Note: the PDK is modified. The flow below ran on IHP SG13G2 with a modified .lib file, in which the cells' delays, pin capacitances and power were randomly rescaled. The results are therefore not those of the original IHP SG13G2. The other PDK files (.lef, .gds, wire RC) are unchanged.

**config.mk**
```make
export PLATFORM = ihp-sg13g2
export DESIGN_NAME = mem_access_unit_flat
export DESIGN_NICKNAME = d
export VERILOG_FILES = /design/src/rtl/mem_access_unit_if.sv /design/src/rtl/mem_access_unit.sv /design/src/flat_wrapper.sv
export SDC_FILE = /design/constraint.sdc
export NUM_CORES = 1
export LEC_CHECK = 0
export CORE_AREA = 18 18 175 178
export DETAILED_ROUTE_END_ITERATION = 12
export DIE_AREA = 0 0 193 196
export DONT_BUFFER_PORTS = 1
export HOLD_SLACK_MARGIN = 0.15
export LIB_FILES = /design/modified/sg13g2_stdcell_typ_1p20V_25C.lib
export PLACE_DENSITY = 0.69
export SLEW_MARGIN = 20
export SYNTH_ARGS = -nofsm -noshare
export SYNTH_HDL_FRONTEND = slang
export SYNTH_SLANG_ARGS = --single-unit
```
**constraint.sdc**
```tcl
create_clock -name clk -period 1 [get_ports clk]
set_input_delay 0.15 -clock clk [delete_from_list [all_inputs] [get_ports clk]]
set_output_delay 0.15 -clock clk [all_outputs]
set_load 0.02 [all_outputs]
```
**src/rtl/mem_access_unit_if.sv**
```systemverilog
// Bundle of the pipeline-side and data-memory-side signals of the MEM-stage
// load/store unit. The master modport is the unit's view; the slave modport
// is the view of the surrounding pipeline and data memory.
interface mem_access_unit_if;
    // pipeline side
    logic        mem_req_i;
    logic        mem_we_i;
    logic [2:0]  func3_i;
    logic [31:0] addr_i;
    logic [31:0] wdata_i;
    logic        stall_o;
    logic [31:0] load_data_o;
    logic        load_valid_o;
    logic        access_fault_o;
    logic        bus_err_o;
    // data memory side
    logic        dm_req_o;
    logic        dm_gnt_i;
    logic [31:0] dm_addr_o;
    logic        dm_we_o;
    logic [3:0]  dm_wstrb_o;
    logic [31:0] dm_wdata_o;
    logic        dm_rvalid_i;
    logic [31:0] dm_rdata_i;

    modport master (
        input  mem_req_i, mem_we_i, func3_i, addr_i, wdata_i,
        output stall_o, load_data_o, load_valid_o, access_fault_o, bus_err_o,
        output dm_req_o, dm_addr_o, dm_we_o, dm_wstrb_o, dm_wdata_o,
        input  dm_gnt_i, dm_rvalid_i, dm_rdata_i
    );

    modport slave (
        output mem_req_i, mem_we_i, func3_i, addr_i, wdata_i,
        input  stall_o, load_data_o, load_valid_o, access_fault_o, bus_err_o,
        input  dm_req_o, dm_addr_o, dm_we_o, dm_wstrb_o, dm_wdata_o,
        output dm_gnt_i, dm_rvalid_i, dm_rdata_i
    );
endinterface

```
**src/rtl/mem_access_unit.sv**
```systemverilog
// MEM-stage load/store unit: alignment check, request/grant/response
// handshake to data memory, byte strobes with lane-replicated store data,
// right-aligned load data for the WB-stage load filter.
//
// state  | meaning
// -------+-------------------------------------------------------------
// S_IDLE | no access outstanding; legal request accepted here
// S_REQ  | dm_req_o asserted from captured registers until granted
// S_WAIT | granted; waiting for rvalid or timeout
// S_DONE | one-cycle completion pulse, pipeline released
module mem_access_unit #(
    parameter int unsigned TIMEOUT_CYC = 255
) (
    input  logic              clk,
    input  logic              rst_n,
    mem_access_unit_if.master bus
);

    typedef enum logic [1:0] {
        S_IDLE = 2'd0,
        S_REQ  = 2'd1,
        S_WAIT = 2'd2,
        S_DONE = 2'd3
    } state_t;

    localparam logic [7:0] C_TIMEOUT = 8'(TIMEOUT_CYC);

    state_t      r_state;
    state_t      w_state_nxt;
    logic [7:0]  r_cnt;
    logic [29:0] r_addr_word;
    logic [1:0]  r_off;
    logic        r_we;
    logic [3:0]  r_wstrb;
    logic [31:0] r_wdata;
    logic [31:0] r_load_data;
    logic        r_berr;

    logic        w_legal;
    logic        w_aligned;
    logic        w_ok;
    logic        w_accept;
    logic        w_timeout;
    logic [3:0]  w_wstrb;
    logic [31:0] w_wdata;
    logic        w_stall;
    logic        w_dm_req;
    logic        w_fault;
    logic        w_lvalid;
    logic        w_berr;

    // Decode func3 into legality, alignment and the store lane pattern.
    always_comb begin
        w_legal   = 1'b0;
        w_aligned = 1'b0;
        w_wstrb   = 4'b0000;
        w_wdata   = 32'h0;
        case (bus.func3_i)
            3'b000: begin
                w_legal   = 1'b1;
                w_aligned = 1'b1;
                if (bus.mem_we_i) begin
                    w_wstrb = 4'b0001 << bus.addr_i[1:0];
                    w_wdata = {4{bus.wdata_i[7:0]}};
                end
            end
            3'b001: begin
                w_legal   = 1'b1;
                w_aligned = ~bus.addr_i[0];
                if (bus.mem_we_i) begin
                    w_wstrb = bus.addr_i[1] ? 4'b1100 : 4'b0011;
                    w_wdata = {2{bus.wdata_i[15:0]}};
                end
            end
            3'b010: begin
                w_legal   = 1'b1;
                w_aligned = (bus.addr_i[1:0] == 2'b00);
                if (bus.mem_we_i) begin
                    w_wstrb = 4'b1111;
                    w_wdata = bus.wdata_i;
                end
            end
            3'b100: begin
                w_legal   = ~bus.mem_we_i;
                w_aligned = 1'b1;
            end
            3'b101: begin
                w_legal   = ~bus.mem_we_i;
                w_aligned = ~bus.addr_i[0];
            end
            default: begin
                w_legal   = 1'b0;
                w_aligned = 1'b0;
            end
        endcase
    end

    assign w_ok      = w_legal & w_aligned;
    assign w_accept  = rst_n & (r_state == S_IDLE) & bus.mem_req_i & w_ok;
    // WAIT may last at most TIMEOUT_CYC cycles; the last one still accepts rvalid.
    assign w_timeout = (r_cnt >= (C_TIMEOUT - 8'd1));

    // State register.
    always_ff @(posedge clk) begin
        if (!rst_n) r_state <= S_IDLE;
        else        r_state <= w_state_nxt;
    end

    // Next-state and control outputs; everything forced low while in reset.
    always_comb begin
        w_state_nxt = r_state;
        w_stall     = 1'b0;
        w_dm_req    = 1'b0;
        w_fault     = 1'b0;
        w_lvalid    = 1'b0;
        w_berr      = 1'b0;
        if (rst_n) begin
            case (r_state)
                S_IDLE: begin
                    w_stall = w_accept;
                    w_fault = bus.mem_req_i & ~w_ok;
                    if (w_accept) w_state_nxt = S_REQ;
                end
                S_REQ: begin
                    w_stall  = 1'b1;
                    w_dm_req = 1'b1;
                    if (bus.dm_gnt_i) w_state_nxt = S_WAIT;
                end
                S_WAIT: begin
                    w_stall = 1'b1;
                    if (bus.dm_rvalid_i || w_timeout) w_state_nxt = S_DONE;
                end
                S_DONE: begin
                    w_lvalid    = ~r_we & ~r_berr;
                    w_berr      = r_berr;
                    w_state_nxt = S_IDLE;
                end
                default: w_state_nxt = S_IDLE;
            endcase
        end
    end

    // Timeout counter: cleared on grant, saturating count while waiting.
    always_ff @(posedge clk) begin
        if (!rst_n) begin
            r_cnt <= 8'h00;
        end else if (r_state == S_REQ && bus.dm_gnt_i) begin
            r_cnt <= 8'h00;
        end else if (r_state == S_WAIT && r_cnt != 8'hFF) begin
            r_cnt <= r_cnt + 8'd1;
        end
    end

    // Capture the request on accept and the response (or timeout) in WAIT.
    always_ff @(posedge clk) begin
        if (!rst_n) begin
            r_addr_word <= 30'h0;
            r_off       <= 2'b00;
            r_we        <= 1'b0;
            r_wstrb     <= 4'b0000;
            r_wdata     <= 32'h0;
            r_load_data <= 32'h0;
            r_berr      <= 1'b0;
        end else begin
            if (w_accept) begin
                r_addr_word <= bus.addr_i[31:2];
                r_off       <= bus.addr_i[1:0];
                r_we        <= bus.mem_we_i;
                r_wstrb     <= w_wstrb;
                r_wdata     <= w_wdata;
                r_berr      <= 1'b0;
            end
            if (r_state == S_WAIT) begin
                if (bus.dm_rvalid_i) begin
                    r_load_data <= bus.dm_rdata_i >> {r_off, 3'b000};
                end else if (w_timeout) begin
                    r_load_data <= 32'h0;
                    r_berr      <= 1'b1;
                end
            end
        end
    end

    assign bus.stall_o        = w_stall;
    assign bus.access_fault_o = w_fault;
    assign bus.load_valid_o   = w_lvalid;
    assign bus.bus_err_o      = w_berr;
    assign bus.load_data_o    = r_load_data;
    assign bus.dm_req_o       = w_dm_req;
    assign bus.dm_addr_o      = w_dm_req ? {r_addr_word, 2'b00} : 32'h0;
    assign bus.dm_we_o        = w_dm_req & r_we;
    assign bus.dm_wstrb_o     = w_dm_req ? r_wstrb : 4'b0000;
    assign bus.dm_wdata_o     = w_dm_req ? r_wdata : 32'h0;

endmodule

```
**src/flat_wrapper.sv**
```systemverilog
// flat-port wrapper written by rule: the top's interface ports become plain ports
module mem_access_unit_flat 
#(
    parameter int unsigned TIMEOUT_CYC = 255
)
  (clk, rst_n, bus_mem_req_i, bus_mem_we_i, bus_func3_i, bus_addr_i, bus_wdata_i, bus_stall_o, bus_load_data_o, bus_load_valid_o, bus_access_fault_o, bus_bus_err_o, bus_dm_req_o, bus_dm_addr_o, bus_dm_we_o, bus_dm_wstrb_o, bus_dm_wdata_o, bus_dm_gnt_i, bus_dm_rvalid_i, bus_dm_rdata_i);
  mem_access_unit_if bus_i ();
  input  logic clk;
  input  logic rst_n;
  input wire logic [$bits(bus_i.mem_req_i)-1:0] bus_mem_req_i;
  input wire logic [$bits(bus_i.mem_we_i)-1:0] bus_mem_we_i;
  input wire logic [$bits(bus_i.func3_i)-1:0] bus_func3_i;
  input wire logic [$bits(bus_i.addr_i)-1:0] bus_addr_i;
  input wire logic [$bits(bus_i.wdata_i)-1:0] bus_wdata_i;
  output wire logic [$bits(bus_i.stall_o)-1:0] bus_stall_o;
  output wire logic [$bits(bus_i.load_data_o)-1:0] bus_load_data_o;
  output wire logic [$bits(bus_i.load_valid_o)-1:0] bus_load_valid_o;
  output wire logic [$bits(bus_i.access_fault_o)-1:0] bus_access_fault_o;
  output wire logic [$bits(bus_i.bus_err_o)-1:0] bus_bus_err_o;
  output wire logic [$bits(bus_i.dm_req_o)-1:0] bus_dm_req_o;
  output wire logic [$bits(bus_i.dm_addr_o)-1:0] bus_dm_addr_o;
  output wire logic [$bits(bus_i.dm_we_o)-1:0] bus_dm_we_o;
  output wire logic [$bits(bus_i.dm_wstrb_o)-1:0] bus_dm_wstrb_o;
  output wire logic [$bits(bus_i.dm_wdata_o)-1:0] bus_dm_wdata_o;
  input wire logic [$bits(bus_i.dm_gnt_i)-1:0] bus_dm_gnt_i;
  input wire logic [$bits(bus_i.dm_rvalid_i)-1:0] bus_dm_rvalid_i;
  input wire logic [$bits(bus_i.dm_rdata_i)-1:0] bus_dm_rdata_i;
  assign bus_i.mem_req_i = bus_mem_req_i;
  assign bus_i.mem_we_i = bus_mem_we_i;
  assign bus_i.func3_i = bus_func3_i;
  assign bus_i.addr_i = bus_addr_i;
  assign bus_i.wdata_i = bus_wdata_i;
  assign bus_stall_o = bus_i.stall_o;
  assign bus_load_data_o = bus_i.load_data_o;
  assign bus_load_valid_o = bus_i.load_valid_o;
  assign bus_access_fault_o = bus_i.access_fault_o;
  assign bus_bus_err_o = bus_i.bus_err_o;
  assign bus_dm_req_o = bus_i.dm_req_o;
  assign bus_dm_addr_o = bus_i.dm_addr_o;
  assign bus_dm_we_o = bus_i.dm_we_o;
  assign bus_dm_wstrb_o = bus_i.dm_wstrb_o;
  assign bus_dm_wdata_o = bus_i.dm_wdata_o;
  assign bus_i.dm_gnt_i = bus_dm_gnt_i;
  assign bus_i.dm_rvalid_i = bus_dm_rvalid_i;
  assign bus_i.dm_rdata_i = bus_dm_rdata_i;
  mem_access_unit #(.TIMEOUT_CYC(TIMEOUT_CYC)) u_core (.clk(clk), .rst_n(rst_n), .bus(bus_i));
endmodule
```
**ihp-sg13g2_excerpts/config.mk**
```make
# Some lines of ihp-sg13g2/config.mk
# The design's config.mk overrides what is set with ?=.
export DONT_USE_CELLS += \
sg13g2_lgcp_1 \
sg13g2_sighold \
sg13g2_slgcp_1 \
sg13g2_dfrbp_2
export IO_PLACER_V ?= Metal2
export IO_PLACER_H ?= Metal3
export CORE_MARGIN ?= 17.5
export PLACE_DENSITY ?= 0.65
export MIN_ROUTING_LAYER    ?= Metal2
export MAX_ROUTING_LAYER    ?= Metal5
```
**ihp-sg13g2_excerpts/tech.lef**
```lef
# Some lines of ihp-sg13g2/lef/sg13g2_tech.lef
LAYER Metal2
  TYPE ROUTING ;
  DIRECTION VERTICAL ;
  PITCH 0.48 ;
  WIDTH 0.20 ;
END Metal2
LAYER Metal3
  TYPE ROUTING ;
  DIRECTION HORIZONTAL ;
  PITCH 0.42 ;
  WIDTH 0.20 ;
END Metal3
LAYER Metal4
  TYPE ROUTING ;
  DIRECTION VERTICAL ;
  PITCH 0.48 ;
  WIDTH 0.20 ;
END Metal4
LAYER Metal5
  TYPE ROUTING ;
  DIRECTION HORIZONTAL ;
  PITCH 0.42 ;
  WIDTH 0.20 ;
END Metal5
# Some lines of ihp-sg13g2/lef/sg13g2_stdcell.lef
SITE CoreSite
  CLASS CORE ;
  SIZE 0.48 BY 3.78 ;
END CoreSite
```
**ihp-sg13g2_excerpts/setRC.tcl**
```tcl
# Some lines of ihp-sg13g2/setRC.tcl
# Resistance in kohm and capacitance in pF, per um of wire. Final timing uses extracted values instead.
set_layer_rc -layer Metal2 -resistance 2.53519E-03 -capacitance 1.69121E-04
set_layer_rc -layer Metal3 -resistance 1.54329E-03 -capacitance 1.82832E-04
set_layer_rc -layer Metal4 -resistance 6.31424E-04 -capacitance 1.66454E-04
set_layer_rc -layer Metal5 -resistance 6.84051E-04 -capacitance 8.57431E-05
set_wire_rc -signal -resistance 2.07259E-03 -capacitance 1.73072E-04
set_wire_rc -clock -resistance 2.48603E-03 -capacitance 1.44812E-04
```
**ihp-sg13g2_excerpts/modified/cells.lib**
```liberty
/* modified .lib (not the original values) */
/* An excerpt, not the whole library; the values are the modified ones that the flow read. Cells:
   for some kinds of gate, the type with the most instances after synthesis of the first run. It
   also covers part of the worst setup path after synthesis of the first run. Delay tables are given
   for some arcs of that path, cut to the rows and columns near its slews and loads. Where several
   tables fit an arc's edges, the slowest sets its delay; tables that set no delay on this path are
   left out. The other tables are samples, cut to their first index points. Everything else is left
   out. */
/* /design/modified/sg13g2_stdcell_typ_1p20V_25C.lib (modified) */
library (sg13g2_stdcell_typ_1p20V_25C) {
  delay_model : table_lookup;
  capacitive_load_unit (1,pf);
  leakage_power_unit : "1pW";
  time_unit : "1ns";
  voltage_unit : "1V";
  nom_voltage : 1.2;
  power_lut_template (POWER_7x7ds1) {
    variable_1 : input_transition_time;
    variable_2 : total_output_net_capacitance;
  }
  lu_table_template (TIMING_DELAY_7x7ds1) {
    variable_1 : input_net_transition;
    variable_2 : total_output_net_capacitance;
  }
  power_lut_template (passive_POWER_7x1ds1) {
    variable_1 : input_transition_time;
  }
  cell (sg13g2_a21oi_1) {
    area : 9.072;
    cell_leakage_power : 108.753;
    pin (Y) {
      direction : "output";
      function : "!((A1*A2)+B1)";
      timing () {
        related_pin : "A1";
        timing_sense : negative_unate;
        timing_type : combinational;
        cell_rise (TIMING_DELAY_7x7ds1) {
          index_1 ("0.0186, 0.0966, 0.174");
          index_2 ("0.001, 0.0234");
          values ( \
            "0.055354, 0.21087", \
            "0.0857244, 0.249171", \
            "0.102349, 0.281373" \
          );
        }
      }
    }
    pin (A1) {
      direction : "input";
      capacitance : 0.00217002;
    }
    pin (A2) {
      direction : "input";
      capacitance : 0.00219563;
    }
    pin (B1) {
      direction : "input";
      capacitance : 0.00207237;
    }
  }
  cell (sg13g2_a221oi_1) {
    area : 14.5152;
    pin (Y) {
      direction : "output";
      function : "!((A1*A2)+(B1*B2)+C1)";
      timing () {
        related_pin : "B2";
        timing_sense : negative_unate;
        timing_type : combinational;
        when : "(A1 * !A2 * B1 * !C1)";
        cell_rise (TIMING_DELAY_7x7ds1) {
          index_1 ("0.0186, 0.0966");
          index_2 ("0.001, 0.0234, 0.039");
          values ( \
            "0.126656, 0.362142, 0.524101", \
            "0.160795, 0.398356, 0.560708" \
          );
        }
      }
    }
    pin (A1) {
      direction : "input";
      capacitance : 0.00213592;
    }
    pin (A2) {
      direction : "input";
      capacitance : 0.00216178;
    }
    pin (B1) {
      direction : "input";
      capacitance : 0.00210566;
    }
    pin (B2) {
      direction : "input";
      capacitance : 0.00217482;
    }
    pin (C1) {
      direction : "input";
      capacitance : 0.00205625;
    }
  }
  cell (sg13g2_and2_1) {
    area : 9.072;
    cell_leakage_power : 183.021;
    pin (X) {
      direction : "output";
      function : "(A*B)";
      timing () {
        related_pin : "A";
        timing_sense : positive_unate;
        timing_type : combinational;
        cell_rise (TIMING_DELAY_7x7ds1) {
          index_1 ("0.0186, 0.0966, 0.174");
          index_2 ("0.001, 0.0234");
          values ( \
            "0.0623196, 0.126977", \
            "0.092578, 0.15815", \
            "0.112434, 0.178783" \
          );
        }
      }
      internal_power () {
        related_pin : "B";
        rise_power (POWER_7x7ds1) {
          index_1 ("0.0186, 0.0966");
          index_2 ("0.001, 0.0234");
          values ( \
            "0.00524454, 0.00551466", \
            "0.00507908, 0.00532089" \
          );
        }
      }
    }
    pin (A) {
      direction : "input";
      capacitance : 0.00195777;
    }
    pin (B) {
      direction : "input";
      capacitance : 0.00195281;
    }
  }
  cell (sg13g2_buf_1) {
    area : 7.2576;
    cell_leakage_power : 129.071;
    pin (X) {
      direction : "output";
      function : "A";
    }
    pin (A) {
      direction : "input";
      capacitance : 0.00153911;
    }
  }
  cell (sg13g2_buf_16) {
    area : 45.36;
    pin (X) {
      direction : "output";
      function : "A";
      timing () {
        related_pin : "A";
        timing_sense : positive_unate;
        timing_type : combinational;
        cell_fall (TIMING_DELAY_7x7ds1) {
          index_1 ("0.0186, 0.0966, 0.174");
          index_2 ("0.001, 0.3744");
          values ( \
            "0.0511295, 0.104944", \
            "0.0811272, 0.135989", \
            "0.101044, 0.15756" \
          );
        }
      }
    }
    pin (A) {
      direction : "input";
      capacitance : 0.0115939;
    }
  }
  cell (sg13g2_dfrbpq_1) {
    area : 48.9888;
    cell_leakage_power : 969.98;
    pin (Q) {
      direction : "output";
      function : "IQ";
      timing () {
        related_pin : "CLK";
        timing_sense : non_unate;
        timing_type : rising_edge;
        cell_rise (TIMING_DELAY_7x7ds1) {
          index_1 ("0.0186, 0.0966, 0.174");
          index_2 ("0.001, 0.0234");
          values ( \
            "0.148496, 0.210478", \
            "0.184189, 0.246717", \
            "0.208574, 0.270987" \
          );
        }
      }
    }
    pin (CLK) {
      direction : "input";
      capacitance : 0.00254811;
      internal_power () {
        rise_power (passive_POWER_7x1ds1) {
          index_1 ("0.0186, 0.0966");
          values ( \
            "0.0128143, 0.0123662" \
          );
        }
      }
    }
    pin (D) {
      direction : "input";
      capacitance : 0.00130605;
    }
    pin (RESET_B) {
      direction : "input";
      capacitance : 0.00467973;
    }
    ff (IQ,IQN) {
      clear : "RESET_B'";
      clocked_on : "CLK";
      next_state : "D";
    }
  }
  cell (sg13g2_inv_1) {
    area : 5.4432;
    cell_leakage_power : 79.384;
    pin (Y) {
      direction : "output";
      function : "!(A)";
      timing () {
        related_pin : "A";
        timing_sense : negative_unate;
        timing_type : combinational;
        cell_rise (TIMING_DELAY_7x7ds1) {
          index_1 ("0.0186, 0.0966, 0.174");
          index_2 ("0.001, 0.0234");
          values ( \
            "0.0250889, 0.103574", \
            "0.0485967, 0.155402", \
            "0.0603403, 0.196457" \
          );
        }
      }
    }
    pin (A) {
      direction : "input";
      capacitance : 0.00278143;
    }
  }
  cell (sg13g2_mux2_1) {
    area : 18.144;
    cell_leakage_power : 337.484;
    pin (X) {
      direction : "output";
      function : "(!S*A0)+(S*A1)";
      timing () {
        related_pin : "A0";
        timing_sense : positive_unate;
        timing_type : combinational;
        cell_rise (TIMING_DELAY_7x7ds1) {
          index_1 ("0.0186, 0.0966, 0.174");
          index_2 ("0.001, 0.0234");
          values ( \
            "0.099536, 0.188509", \
            "0.144279, 0.233672", \
            "0.174726, 0.265244" \
          );
        }
      }
      internal_power () {
        related_pin : "S";
        rise_power (POWER_7x7ds1) {
          index_1 ("0.0186, 0.0966, 0.174");
          index_2 ("0.001, 0.0234, 0.039");
          values ( \
            "0.00762449, 0.00794419, 0.00796729", \
            "0.00754776, 0.00785125, 0.00790031", \
            "0.00752155, 0.00776557, 0.00781732" \
          );
        }
      }
    }
    pin (A0) {
      direction : "input";
      capacitance : 0.0020298;
    }
    pin (A1) {
      direction : "input";
      capacitance : 0.00210577;
    }
    pin (S) {
      direction : "input";
      capacitance : 0.00368673;
    }
  }
  cell (sg13g2_nand2_1) {
    area : 7.2576;
    cell_leakage_power : 91.8075;
    pin (Y) {
      direction : "output";
      function : "!(A*B)";
      timing () {
        related_pin : "A";
        timing_sense : negative_unate;
        timing_type : combinational;
        cell_rise (TIMING_DELAY_7x7ds1) {
          index_1 ("0.0186, 0.0966");
          index_2 ("0.001, 0.0234, 0.039");
          values ( \
            "0.0197647, 0.0755685, 0.113184", \
            "0.0380239, 0.112676, 0.151633" \
          );
        }
      }
    }
    pin (A) {
      direction : "input";
      capacitance : 0.00222217;
    }
    pin (B) {
      direction : "input";
      capacitance : 0.00229315;
    }
  }
  cell (sg13g2_nor2_1) {
    area : 7.2576;
    cell_leakage_power : 105.313;
    pin (Y) {
      direction : "output";
      function : "!(A+B)";
    }
    pin (A) {
      direction : "input";
      capacitance : 0.00228051;
    }
    pin (B) {
      direction : "input";
      capacitance : 0.00218929;
    }
  }
  cell (sg13g2_nor2_2) {
    area : 10.8864;
    pin (Y) {
      direction : "output";
      function : "!(A+B)";
      timing () {
        related_pin : "A";
        timing_sense : negative_unate;
        timing_type : combinational;
        cell_fall (TIMING_DELAY_7x7ds1) {
          index_1 ("0.174, 0.3294");
          index_2 ("0.001, 0.0234");
          values ( \
            "0.0725522, 0.137756", \
            "0.0944664, 0.184619" \
          );
        }
      }
    }
    pin (A) {
      direction : "input";
      capacitance : 0.00435249;
    }
    pin (B) {
      direction : "input";
      capacitance : 0.00420324;
    }
  }
  cell (sg13g2_o21ai_1) {
    area : 9.072;
    cell_leakage_power : 215.288;
    pin (Y) {
      direction : "output";
      function : "!((A1+A2)*B1)";
      timing () {
        related_pin : "A1";
        timing_sense : negative_unate;
        timing_type : combinational;
        cell_rise (TIMING_DELAY_7x7ds1) {
          index_1 ("0.0186, 0.0966");
          index_2 ("0.001, 0.0234");
          values ( \
            "0.082215, 0.275061", \
            "0.117278, 0.314919" \
          );
        }
      }
    }
    pin (A1) {
      direction : "input";
      capacitance : 0.00316926;
    }
    pin (A2) {
      direction : "input";
      capacitance : 0.00314016;
    }
    pin (B1) {
      direction : "input";
      capacitance : 0.00301705;
    }
  }
  cell (sg13g2_or2_1) {
    area : 9.072;
    cell_leakage_power : 158.555;
    pin (X) {
      direction : "output";
      function : "(A+B)";
      timing () {
        related_pin : "A";
        timing_sense : positive_unate;
        timing_type : combinational;
        cell_fall (TIMING_DELAY_7x7ds1) {
          index_1 ("0.0186, 0.0966, 0.174");
          index_2 ("0.001, 0.0234");
          values ( \
            "0.0732554, 0.124327", \
            "0.0964495, 0.148171", \
            "0.11265, 0.165701" \
          );
        }
      }
    }
    pin (A) {
      direction : "input";
      capacitance : 0.0021725;
    }
    pin (B) {
      direction : "input";
      capacitance : 0.00202147;
    }
  }
  cell (sg13g2_tiehi) {
    area : 7.2576;
    cell_leakage_power : 105.1;
    pin (L_HI) {
      direction : "output";
      function : "1";
    }
  }
  cell (sg13g2_xnor2_1) {
    area : 14.5152;
    cell_leakage_power : 303.837;
    pin (Y) {
      direction : "output";
      function : "!(A^B)";
      timing () {
        related_pin : "A";
        timing_sense : non_unate;
        timing_type : combinational;
        cell_rise (TIMING_DELAY_7x7ds1) {
          index_1 ("0.0186, 0.0966");
          index_2 ("0.001, 0.0234, 0.039");
          values ( \
            "0.0369893, 0.126762, 0.187916", \
            "0.0557177, 0.148636, 0.210038" \
          );
        }
      }
    }
    pin (A) {
      direction : "input";
      capacitance : 0.00567801;
    }
    pin (B) {
      direction : "input";
      capacitance : 0.00513919;
    }
  }
}
```
(results with the modified .lib)
# Word-level counts from Yosys, hierarchy flattened
# Index checks and enable logic that the tools add are counted.
[op_classes]
add_sub_neg = 1
n_bitwise = 13
shifts = 2
magnitude_cmp = 1
div = 0
multipliers = 0
eq_ne = 11
n_reduce_logical = 15
mux = 34
[ops]
columns = ["cell", "n"]
rows = [
  ["$mux 32", 7],
  ["$pmux 32 s3", 1],
  ["$shr 32x5->32", 1],
  ["$mux 4", 5],
  ["$mux 1", 13],
  ["$pmux 4 s3", 1],
  ["$reduce_or 2->1", 5],
  ["$add 8x1->8 const B", 1],
  ["$ge 8x8->1 const B", 1],
  ["$ne 8x8->1 const B", 1],
  ["$pmux 2 s4", 1],
  ["$and 1x1->1", 7],
  ["$eq 3x3->1 const B", 2],
  ["$mux 2", 3],
  ["$not 1->1", 6],
  ["$eq 2x2->1 const B", 2],
  ["$logic_not 2->1", 2],
  ["$ne 2x1->1 const B", 2],
  ["$pmux 1 s2", 2],
  ["$shl 1x2->4 const A", 1],
  ["$eq 3x1->1 const B", 1],
  ["$eq 3x2->1 const B", 1],
  ["$logic_not 3->1", 1],
  ["$pmux 1 s3", 1],
  ["8 further kinds", 9],
]
[totals]
out_inout_bits = 106
latchBits = 0
ramBits = 0
mem_count = 0
word_cells = 86
input_bits = 105
mem_bits_ro = 0
reg_bits = 112

# Longest topological paths before layout
# Gate-level depths: netlist of the first run.
[logic_depth]
depth_word = 9
mapped_depth = 8
depth_no_buf = 4

# Worst setup path after synthesis of the first run
# OpenSTA, ideal clock, no wires.
[synth_path]
path_kind = "input-to-output"
from = "input port bus_addr_i[0]"
to = "output port bus_stall_o"
path_stages = 7
n_path_buf = 3
t_arrival_ns = 0.930
setup_slack_ns = -0.080
cell_sequence = "buf_8 a221oi_1 nor2_2 or2_1 buf_8 buf_16 a21oi_1"
[synth_via]
elab_chain_len = 6
word_cells_on_any_way = 7
[synth_rtl]
columns = ["item", "line_no", "text"]
rows = [
  ["from (decl)", "flat_wrapper.sv:13", "input wire logic [$bits(bus_i.addr_i)-1:0] bus_addr_i;"],
  ["$logic_not 2->1 or $not 1->1 (tied branches)", "mem_access_unit.sv:77, mem_access_unit.sv:69, mem_access_unit.sv:89", ""],
  ["$pmux 1 s3 *", "mem_access_unit.sv:58", "case (bus.func3_i)"],
  ["$and 1x1->1 *", "mem_access_unit.sv:98", "assign w_ok = w_legal & w_aligned;"],
  ["$and 1x1->1 *", "mem_access_unit.sv:99", "assign w_accept = rst_n & (r_state == S_IDLE) & bus.mem_req_i & w_ok;"],
  ["$pmux 1 s2 *", "mem_access_unit.sv:118", "case (r_state)"],
  ["$mux 1 *", "mem_access_unit.sv:117", "if (rst_n) begin"],
  ["to (decl)", "flat_wrapper.sv:15", "output wire logic [$bits(bus_i.stall_o)-1:0] bus_stall_o;"],
]
# Mark *: on every way between the ends. The rest lies on a longest branch, timed or not.

# Final worst setup path of the first run
[layout_path]
from = "register u_core.r_state[1]"
to = "output port bus_dm_addr_o[6]"
[layout_via]
elab_chain_len = 4
[layout_rtl]
columns = ["item", "line_no", "text"]
rows = [
  ["from (decl)", "mem_access_unit.sv:28", "state_t r_state;"],
  ["from (signal assigned)", "mem_access_unit.sv:106", "else r_state <= w_state_nxt;"],
  ["$eq 2x1->1", "mem_access_unit.sv:118", ""],
  ["$mux 1", "mem_access_unit.sv:118", ""],
  ["$mux 1", "mem_access_unit.sv:117", ""],
  ["$mux 32", "mem_access_unit.sv:190", "assign bus.dm_addr_o = w_dm_req ? {r_addr_word, 2'b00} : 32'h0;"],
  ["to (decl)", "flat_wrapper.sv:21", "output wire logic [$bits(bus_i.dm_addr_o)-1:0] bus_dm_addr_o;"],
]
# No other way between the ends.

# The excerpt's cells in the synthesized netlist of the first run
[synth_cells_by_type]
columns = ["cell_type", "n", "area_um2"]
rows = [
  ["and2_1", 177, 1605.7],
  ["dfrbpq_1", 112, 5486.7],
  ["mux2_1", 106, 1923.3],
  ["a21oi_1", 49, 444.5],
  ["nand2_1", 49, 355.6],
  ["buf_1", 43, 312.1],
  ["nor2_1", 16, 116.1],
  ["o21ai_1", 12, 108.9],
  ["inv_1", 8, 43.5],
  ["buf_16", 6, 272.2],
  ["or2_1", 3, 27.2],
  ["a221oi_1", 2, 29.0],
  ["xnor2_1", 1, 14.5],
  ["nor2_2", 1, 10.9],
  ["tiehi", 1, 7.3],
  ["types not in the excerpt (19)", 110, 1287.9],
  ["all cells", 696, 12045.5],
]

# Slew, load and delay along the worst setup path after synthesis of the first run
# OpenSTA, ideal clock, no wires.
[synth_launch]
path_kind = "input-to-output"
input_arrival_ns = 0.1500
[synth_arcs]
columns = ["cell_type", "arc", "edge_in_out", "in_slew_ns", "output_load_pF", "arc_delay_ns", "t_out_ns"]
rows = [
  ["buf_8", "A->X", "fall->fall", 0.0000, 0.0129, 0.0473, 0.1973],
  ["a221oi_1", "B2->Y", "fall->rise", 0.0161, 0.0066, 0.1838, 0.3811],
  ["nor2_2", "A->Y", "rise->fall", 0.1774, 0.0168, 0.1194, 0.5006],
  ["or2_1", "A->X", "fall->fall", 0.0795, 0.0057, 0.1022, 0.6028],
  ["buf_8", "A->X", "fall->fall", 0.0287, 0.0794, 0.0774, 0.6802],
  ["buf_16", "A->X", "fall->fall", 0.0365, 0.0319, 0.0625, 0.7427],
  ["a21oi_1", "A1->Y", "fall->rise", 0.0183, 0.0200, 0.1871, 0.9298],
]
[synth_path_end]
t_arrival_ns = 0.9298
required_ns = 0.8500
setup_slack_ns = -0.0798

(results with the modified .lib)
==> results of run 1 <==
-- cells in the mapped netlist, types with 8 or more instances --
cell type    n  share of area
mux2_1     106           0.16
nor2_1      16         0.0096
buf_1       43          0.026
a22oi_1      8         0.0072
nand2b_1    18          0.014
o21ai_1     12         0.0090
dfrbpq_1   112           0.46
inv_1        8         0.0036
nand2_1     49          0.030
a21o_1      32          0.034
nor2b_1      8         0.0060
a21oi_1     49          0.037
and2_1     177           0.13
-- metrics by stage --
stage / instance area [um2] / TNS, ns / util / setup WS [ns] / total power (uW)
2_1_floorplan: 12900 / 0 / - / 0.00233 / 7650
3_3_place_gp: 12700 / -2.66 / 0.513 / -0.0530 / 7680
3_5_place_dp: 12700 / -5.88 / 0.513 / -0.0931 / 7690
4_1_cts: 15100 / -6.05 / 0.609 / -0.123 / 11000
5_1_grt: 15700 / -16.26 / 0.632 / -0.182 / 11300
6_report: 15700 / -5.91 / 0.632 / -0.105 / 11100
-- flip-flops by register name, indices dropped and copies added (netlist names) --
| signal | count |
|---|---|
| u_core.r_state | 2 |
| u_core.r_wstrb | 4 |
| u_core.bus.load_data_o | 32 |
| u_core.r_off | 2 |
| u_core.r_we | 1 |
| u_core.r_cnt | 8 |
| u_core.r_addr_word | 30 |
| u_core.r_berr | 1 |
| u_core.r_wdata | 32 |
-- layer usage --
metal / wire (um) / up-vias
Metal1: - / 2736
Metal2: 15600 / 2481
Metal3: 12000 / 122
Metal4: 580 / 8
Metal5: 23 / -
-- layout make-up --
cell class / instances / area [um2]
inverter: 8 / 43.5
multi-input combinational: 510 / 5890
timing repair buffer: 157 / 2690
tie: 114 / 827
fill: 1201 / 9150
sequential: 112 / 5490
clock buffer: 17 / 749
-- worst max-delay path, cell delays in order, from the launching register on --
cell	delay, ns
dfrbpq_2	0.17
buf_1	0.06
buf_2	0.06
nor2_2	0.05
buf_2	0.07
buf_8	0.06
buf_16	0.06
buf_16	0.06
buf_16	0.05
and2_2	0.12
-- worst min path at each step --
stage	start	end	slack (ns)	cells past startpoint
after floorplan	bus_addr_i[27]	u_core.r_addr_word[25]$_SDFFE_PN0P_	0.26	2
after global placement	bus_mem_we_i	u_core.r_we$_SDFFE_PN0P_	0.27	2
after detailed placement	bus_addr_i[11]	u_core.r_addr_word[9]$_SDFFE_PN0P_	0.28	2
after CTS	bus_wdata_i[7]	u_core.r_wdata[7]$_SDFFE_PN0P_	0.15	2
after global routing	bus_dm_rdata_i[30]	u_core.bus.load_data_o[30]$_SDFFE_PN0P_	0.15	2
final	bus_wdata_i[1]	u_core.r_wdata[1]$_SDFFE_PN0P_	0.17	2
-- power by group through the flow --
stage               Clock (uW)  Sequential (uW)  Combinational [uW]
floorplan                    0             7240                 407
global placement             0             7260                 420
detailed placement           0             7260                 432
CTS                       3220             7210                 608
global route              3390             7220                 734
finish                    3160             7220                 675
-- kinds of logic (layout without fill, tap and decap cells) --
| group | Yosys count | after routing | share of synthesized area |
|---|---|---|---|
| buffers and inverters | 72 | 182 | 0.0715 |
| muxes | 106 | 106 | 0.160 |
| AOI/OAI and AO/OA | 104 | 104 | 0.0905 |
| xor gates and xnor gates | 1 | 1 | 0.00121 |
| DFF | 112 | 112 | 0.456 |
| other | 2 | 114 | 0.00121 |
| and+or+nand+nor | 299 | 299 | 0.220 |
-- timing repair --
action	in CTS	in global routing
endpoints found under the hold margin	37	3
resized for setup	143	58
endpoints found under the setup margin	135	179
hold buffers	40	3
pin swaps	25	23
setup buffers	23	11
==> metrics, run 1 <==
WP data arrival roughly 0.96 ns; Clock Latency Late Sink 0.20 ns; total CTS buffers 17; gr busiest metal Metal2; minimum clock period roughly 1.1 ns; period utilization 1.11; Mapped Avg Cell Area 17.3 um2; first-pass GRT wire length 41500 um; io pins 211; grt ovf 0; pin count of the biggest net entering global routing 94; vias in the first global route 5661; max-capacitance violation count 0; Peak VDD IR 0.0154 V; fraction of layout cells with a size suffix above 1 0.190; GRT Metal4 Usage 0; switching part of the total power 0.128; Total GRT Usage 0.0965; Slew Viols, Final 0; sequential share of the synthesized area 0.456; Worst Clk Skew around 0.0063 ns; CP Capture Point bus_dm_addr_o[6]; commonest non-fill, non-tap cell in the layout tiehi; final hold violations 0; Post-Syn Instances 696; violated checks max-fanout violations, negative setup slack; Comb power frac 0.061; Post-Syn Area 12000 um2; Antenna Nets Post-Route 0; Die Width 193 um; Placed Cells 831; buffers added on ports 0; cell row count 42; GP Congestion between 0.5 and 0.6; DR vias roughly 5.3k; FF-to-FF End u_core.r_wdata[9]$_SDFFE_PN0P_; Final nets 1025; internal power 9630 uW; RSZ-0062 raised after global routing true; FF-to-FF Start u_core.r_state[0]$_SDFFE_PN0P_; CTS root buf buf_8; H-tree depth 4; # Taps 0; TritonCTS clock tree done; synthesis-to-finish area growth 30.3%; number of diodes 0; Leakage Power 1.18 uW; vias per inst 5.82; Slew HR 0.907; WL final 28100 um; Setup CP Type flip-flop to output port; Worst Setup SP u_core.r_state[1]$_SDFFE_PN0P_; setup ws final -0.105 ns; CTS Sinks 112; DRC 0; Metal3 usage 0.149; Reg clk slew, reported paths 0.02 ns; status finished, violations left; Max Fclk 905 MHz; clock buffer depth 2; Sw Pwr between 1000 and 1500 uW; Initial Util 0.485; power density over cell area slightly above 700 nW/um2; final cell count without fillers 918; DIE AREA 37800 um2; Min-Delay Path Class input port to flip-flop; Critical Path Fanout Max 6; Worst Hold Slack 0.171 ns; Flop pwr share 0.653; max-fanout violation count 1; Core Box Area 24800 um2; DR pass1 iterations 4; Clock Power Share 0.286; WL/cell ~31 um; critical path startpoint category flip-flop; Iter 0 DRT Violations 269; Tightest Pin Transition 0.233 ns; Seq cells post-synth between 100 and 150; Ys Warns 1; leading cell types in the layout, fill and taps excluded 112 x tiehi, 110 x and2_1, 109 x dfrbpq_1, 106 x mux2_1, 67 x and2_2; DIE HEIGHT 196 um; hpwl dp just over 20000 um; Global Route Metal2 Usage 0.245; initial antenna violation count 0; r2r setup slk -0.07 ns; # setup viols final 124; CP Capture Type output port; Worst R2R Path Depth 9; post-synth cell types 34; worst endpoint required time 0.85 ns; dominant synthesized flop cell dfrbpq_1
Note: power is estimated with default switching activity, not from simulation.
==> run 2, diff against run 1 <==
==> constraint.sdc (replaced) <==
create_clock -name clk -period 1 [get_ports clk]
set_input_delay 0.1 -clock clk [delete_from_list [all_inputs] [get_ports clk]]
set_output_delay 0.1 -clock clk [all_outputs]
set_load 0.02 [all_outputs]
(results with the modified .lib)
==> metrics, run 2 (synthesized netlist as in run 1, its figures left out) <==
initial antenna violation count 0; DRT Metal2 WL 14700 um; WL final between 20000 and 30000 um; RSZ-0062 raised after global routing true; # setup viols final 8; leading cell types in the layout, fill and taps excluded 117 x and2_1, 112 x tiehi, 109 x dfrbpq_1, 106 x mux2_1, 72 x dlygate4sd3_1; Max Fclk between 900 and 1000 MHz; GP Congestion around 0.56; setup ws final -0.0107 ns; DRC 0; power density over cell area 713 nW/um2; r2r setup slk -0.01 ns; max-fanout violation count 1; Reg clk slew, reported paths 0.02 ns; CTS Sinks roughly 110; total CTS buffers 17; hpwl dp 20900 um; Min-Delay Path Class input port to flip-flop; DIE AREA about 38000 um2; Clock Latency Late Sink 0.20 ns; status finished, violations left; Antenna Nets Post-Route 0; fraction of layout cells with a size suffix above 1 0.154; vias in the first global route 5694; H-tree depth 4; Die Width 193 um; number of diodes 0; Tightest Pin Transition 0.251 ns; pin count of the biggest net entering global routing 93; first-pass GRT wire length 41400 um; period utilization 1.01; io pins 211; overall power 11000 uW; Initial Util 0.485; Leakage Power 1.20 uW; Placed Cells 831; WL/cell 29.9 um; Critical Path Fanout Max 5; Metal3 WL 12100 um; final hold violations 0; WP data arrival 1.10 ns; Slew HR 0.900; minimum clock period 1.01 ns; final cell count without fillers 936; vias per inst 5.81; synthesis-to-finish area growth 28.4%; Core Box Area 24800 um2; Peak VDD IR 0.00637 V; Worst Clk Skew 0.00507 ns; worst endpoint required time 1.09 ns; DR vias 5440; Total GRT Usage 0.0966; CTS root buf buf_8; buffers added on ports 0; critical path startpoint category flip-flop; Final nets 1043; DR pass1 iterations 4; max-capacitance violation count 0; # Taps 0; Setup CP Type flip-flop to flip-flop; DR WL Metal4 1100 um; clock buffer depth 2; commonest non-fill, non-tap cell in the layout and2_1; violated checks max-fanout violations, negative setup slack; TritonCTS clock tree done; Slew Viols, Final 0; CP Capture Type flip-flop; grt ovf 0; DIE HEIGHT 196 um; Iter 0 DRT Violations 264; highest metal used Metal5; cell row count 42
==> run 2: cell types whose count changed in the layout (fill, tap and decap cells not counted), sizes merged <==
cell         previous run  this run
buf                   131       120
dlygate4sd3            43        72
==> run 2: path summary, 6_finish.rpt <==
check / cells after the start / start / end
setup / recovery: 6 / u_core.r_cnt[2]$_SDFFE_PP0P_ / u_core.bus.load_data_o[20]$_SDFFE_PN0P_
hold / removal: 3 / rst_n / u_core.r_we$_SDFFE_PN0P_
setup reg to reg: 6 / u_core.r_cnt[2]$_SDFFE_PP0P_ / u_core.bus.load_data_o[20]$_SDFFE_PN0P_
hold reg to reg: 2 / u_core.r_cnt[6]$_SDFFE_PP0P_ / u_core.r_cnt[7]$_SDFFE_PP0P_
==> run 2: what timing repair did <==
item | 4_1_cts | 5_1_grt
gates resized for setup | 71 | 69
endpoints found under the hold margin | 77 | 1
setup buffers | 12 | 13
hold buffers | 71 | 1
setup endpoints to repair | 99 | 164
pin swaps | 12 | 23
==> run 2: worst max-delay path, cell delays in order, from the launching register on <==
cell	delay, ns
dfrbpq_1	0.17
nand4_1	0.14
o21ai_1	0.19
nand2_1	0.10
buf_8	0.08
buf_16	0.06
mux2_1	0.16
==> run 2: area by class of cell <==
class,count,area (um2)
clock buffers,17,749
flip-flops and latches,112,5490
fillers,1216,9380
multi-input cells,510,5850
inverters,8,45.4
repair buffers,175,2500
tie cells,114,827
==> run 2: power breakdown <==
part	internal (uW)	switching, uW	total (uW)
Sequential	7180	35.2	7220
Clock	2070	1080	3150
Combinational	383	285	668
==> run 2: per-stage QoR <==
step                      instance area [um2]  utilization  setup TNS (ns)  worst slack (ns)  hold slack, ns
after floorplan                         12900            -               0            0.0202           0.208
after global placement                  12700        0.512          -0.148           -0.0163           0.218
after detailed placement                12700        0.512           -1.20           -0.0678           0.222
after CTS                               14900        0.601        -0.00784          -0.00784           0.151
after global routing                    15500        0.622           -3.04           -0.0642           0.155
final                                   15500        0.622         -0.0394           -0.0107           0.118
==> run 2: per-layer routing <==
metal   track usage  up-vias
Metal5            0        -
Metal4      0.00346        4
Metal3        0.153      166
Metal2        0.238     2493
Metal1            -     2777
==> run 3, diff against run 2 <==
--- a/config.mk
+++ b/config.mk
@@ -5,9 +5,9 @@
 export SDC_FILE = /design/constraint.sdc
 export NUM_CORES = 1
 export LEC_CHECK = 0
-export CORE_AREA = 18 18 175 178
+export CORE_AREA = 18 18 151 206
 export DETAILED_ROUTE_END_ITERATION = 12
-export DIE_AREA = 0 0 193 196
+export DIE_AREA = 0 0 169 224
 export DONT_BUFFER_PORTS = 1
 export HOLD_SLACK_MARGIN = 0.15
 export LIB_FILES = /design/modified/sg13g2_stdcell_typ_1p20V_25C.lib
(results with the modified .lib)
==> metrics, run 3 (synthesized netlist as in run 1, its figures left out) <==
Core Box Area 24500 um2; # setup viols final 0; max-capacitance violation count 0; Final Cell Area 15200 um2; power density over cell area approximately 720 nW/um2; Critical Path Fanout Max 7; Peak VDD IR 0.0111 V; DRT Metal2 WL 14700 um; vias per inst slightly below 6; violated checks max-fanout violations; Placement Setup Slack -0.0890 ns; CTS Sinks 112; final cell count without fillers 920; initial antenna violation count 0; WL final 27000 um; minimum clock period 0.979 ns; Hold Crit Depth 2; synthesis-to-finish area growth 26.4%; Leakage Power 1.18 uW; Worst Clk Skew 0.00289 ns; Slew HR 0.885; Reg clk slew, reported paths 0.02 ns; CP Capture Type flip-flop; Clock Latency Late Sink between 0.15 and 0.2 ns; status finished, violations left; first-pass GRT wire length 39800 um; Antenna Nets Post-Route 0; TritonCTS clock tree done; period utilization 0.979; WP data arrival roughly 1.1 ns; WL/cell about 30 um; DRC 0; pin count of the biggest net entering global routing 92; DR pass1 iterations 5; Die Width approximately 170 um; total CTS buffers 17; leading cell types in the layout, fill and taps excluded 135 x and2_1, 112 x tiehi, 108 x dfrbpq_1, 106 x mux2_1, 64 x dlygate4sd3_1; vias in the first global route 5387; CTS root buf buf_8; critical hold path startpoint rst_n; GP Congestion 0.623; Hold Path End u_core.r_wstrb[0]$_SDFFE_PN0P_; overall power 11000 uW; Setup CP Type flip-flop to flip-flop; final hold violations 0; Final nets 1027; Slew Viols, Final 0; DR WL Metal4 1060 um; Area after DPL 12700 um2; Max Fclk 1020 MHz; hpwl dp 21100 um; r2r setup slk 0.02 ns; Initial Util 0.491; FF-to-FF End u_core.bus.load_data_o[29]$_SDFFE_PN0P_; DIE HEIGHT 224 um; Total GRT Usage 0.0940; number of fill cells about 1.2k; max-fanout violation count 1; grt ovf 0; FF-to-FF Start u_core.r_cnt[2]$_SDFFE_PP0P_; number of diodes 0; critical path startpoint category flip-flop; Metal3 WL roughly 11000 um; cell row count 49; Iter 0 DRT Violations 281; clock buffer depth 2; Worst Hold Slack 0.137 ns; io pins 211; # Taps 0; setup ws final 0.0210 ns; H-tree depth 4; RSZ-0062 raised after global routing true; Min-Delay Path Class input port to flip-flop; Placed Cells about 830; Tightest Pin Transition 0.289 ns; worst endpoint required time 1.08 ns; DR vias between 5k and 6k; Worst R2R Path Depth 6; fraction of layout cells with a size suffix above 1 0.137; DIE AREA 37900 um2; buffers added on ports 0; commonest non-fill, non-tap cell in the layout and2_1
-- run 3: what timing repair did --
item,CTS,global route
pin swaps,13,20
resized for setup,63,59
setup buffers,5,9
endpoints found under the setup margin,105,145
hold buffers,64,0
hold endpoints to repair,69,0
-- run 3: metrics by stage --
step	setup TNS [ns]	util
after floorplan	0	-
after global placement	-1.15	0.517
after detailed placement	-3.34	0.517
after CTS	0	0.601
after global routing	-1.81	0.620
final	0	0.620
-- run 3: report_power, final --
group | switching, uW | internal (uW)
combinational | 274 | 370
clock | 1060 | 2070
sequential | 35.1 | 7180
-- run 3: worst max path at each step --
stage | start | to | slack [ns] | depth (start not counted)
after floorplan | bus_addr_i[0] | bus_stall_o | 0.02 | 7
after global placement | u_core.r_cnt[5]$_SDFFE_PP0P_ | u_core.bus.load_data_o[30]$_SDFFE_PN0P_ | -0.06 | 5
after detailed placement | u_core.r_cnt[5]$_SDFFE_PP0P_ | u_core.bus.load_data_o[29]$_SDFFE_PN0P_ | -0.09 | 5
after CTS | u_core.r_cnt[2]$_SDFFE_PP0P_ | u_core.bus.load_data_o[29]$_SDFFE_PN0P_ | 0.0004 | 6
after global routing | u_core.r_state[0]$_SDFFE_PN0P_ | bus_stall_o | -0.06 | 7
final | u_core.r_cnt[2]$_SDFFE_PP0P_ | u_core.bus.load_data_o[29]$_SDFFE_PN0P_ | 0.02 | 6
-- run 3: critical path: stages (launching register included) --
cell and delay [ns]:
dfrbpq_1 0.17, nand4_1 0.09, buf_2 0.08, o21ai_1 0.14
nand2_2 0.13, buf_8 0.09, mux2_1 0.16
-- run 3: layer usage --
layer / global-route usage / part of all wire / vias up
Metal3: 0.137 / 0.42 / 155
Metal1: - / - / 2736
Metal2: 0.244 / 0.54 / 2446
Metal5: 0 / 0.00074 / -
Metal4: 0.00685 / 0.039 / 5
-- run 3: cell type report --
class,instances,area [um2],area share
Timing Repair Buffer,159,2300,0.151
Inverter,8,43.5,0.00286
Tie cell,114,827,0.0543
Clock buffer,17,749,0.0492
Sequential cell,112,5490,0.361
Multi-Input combinational cell,510,5810,0.382
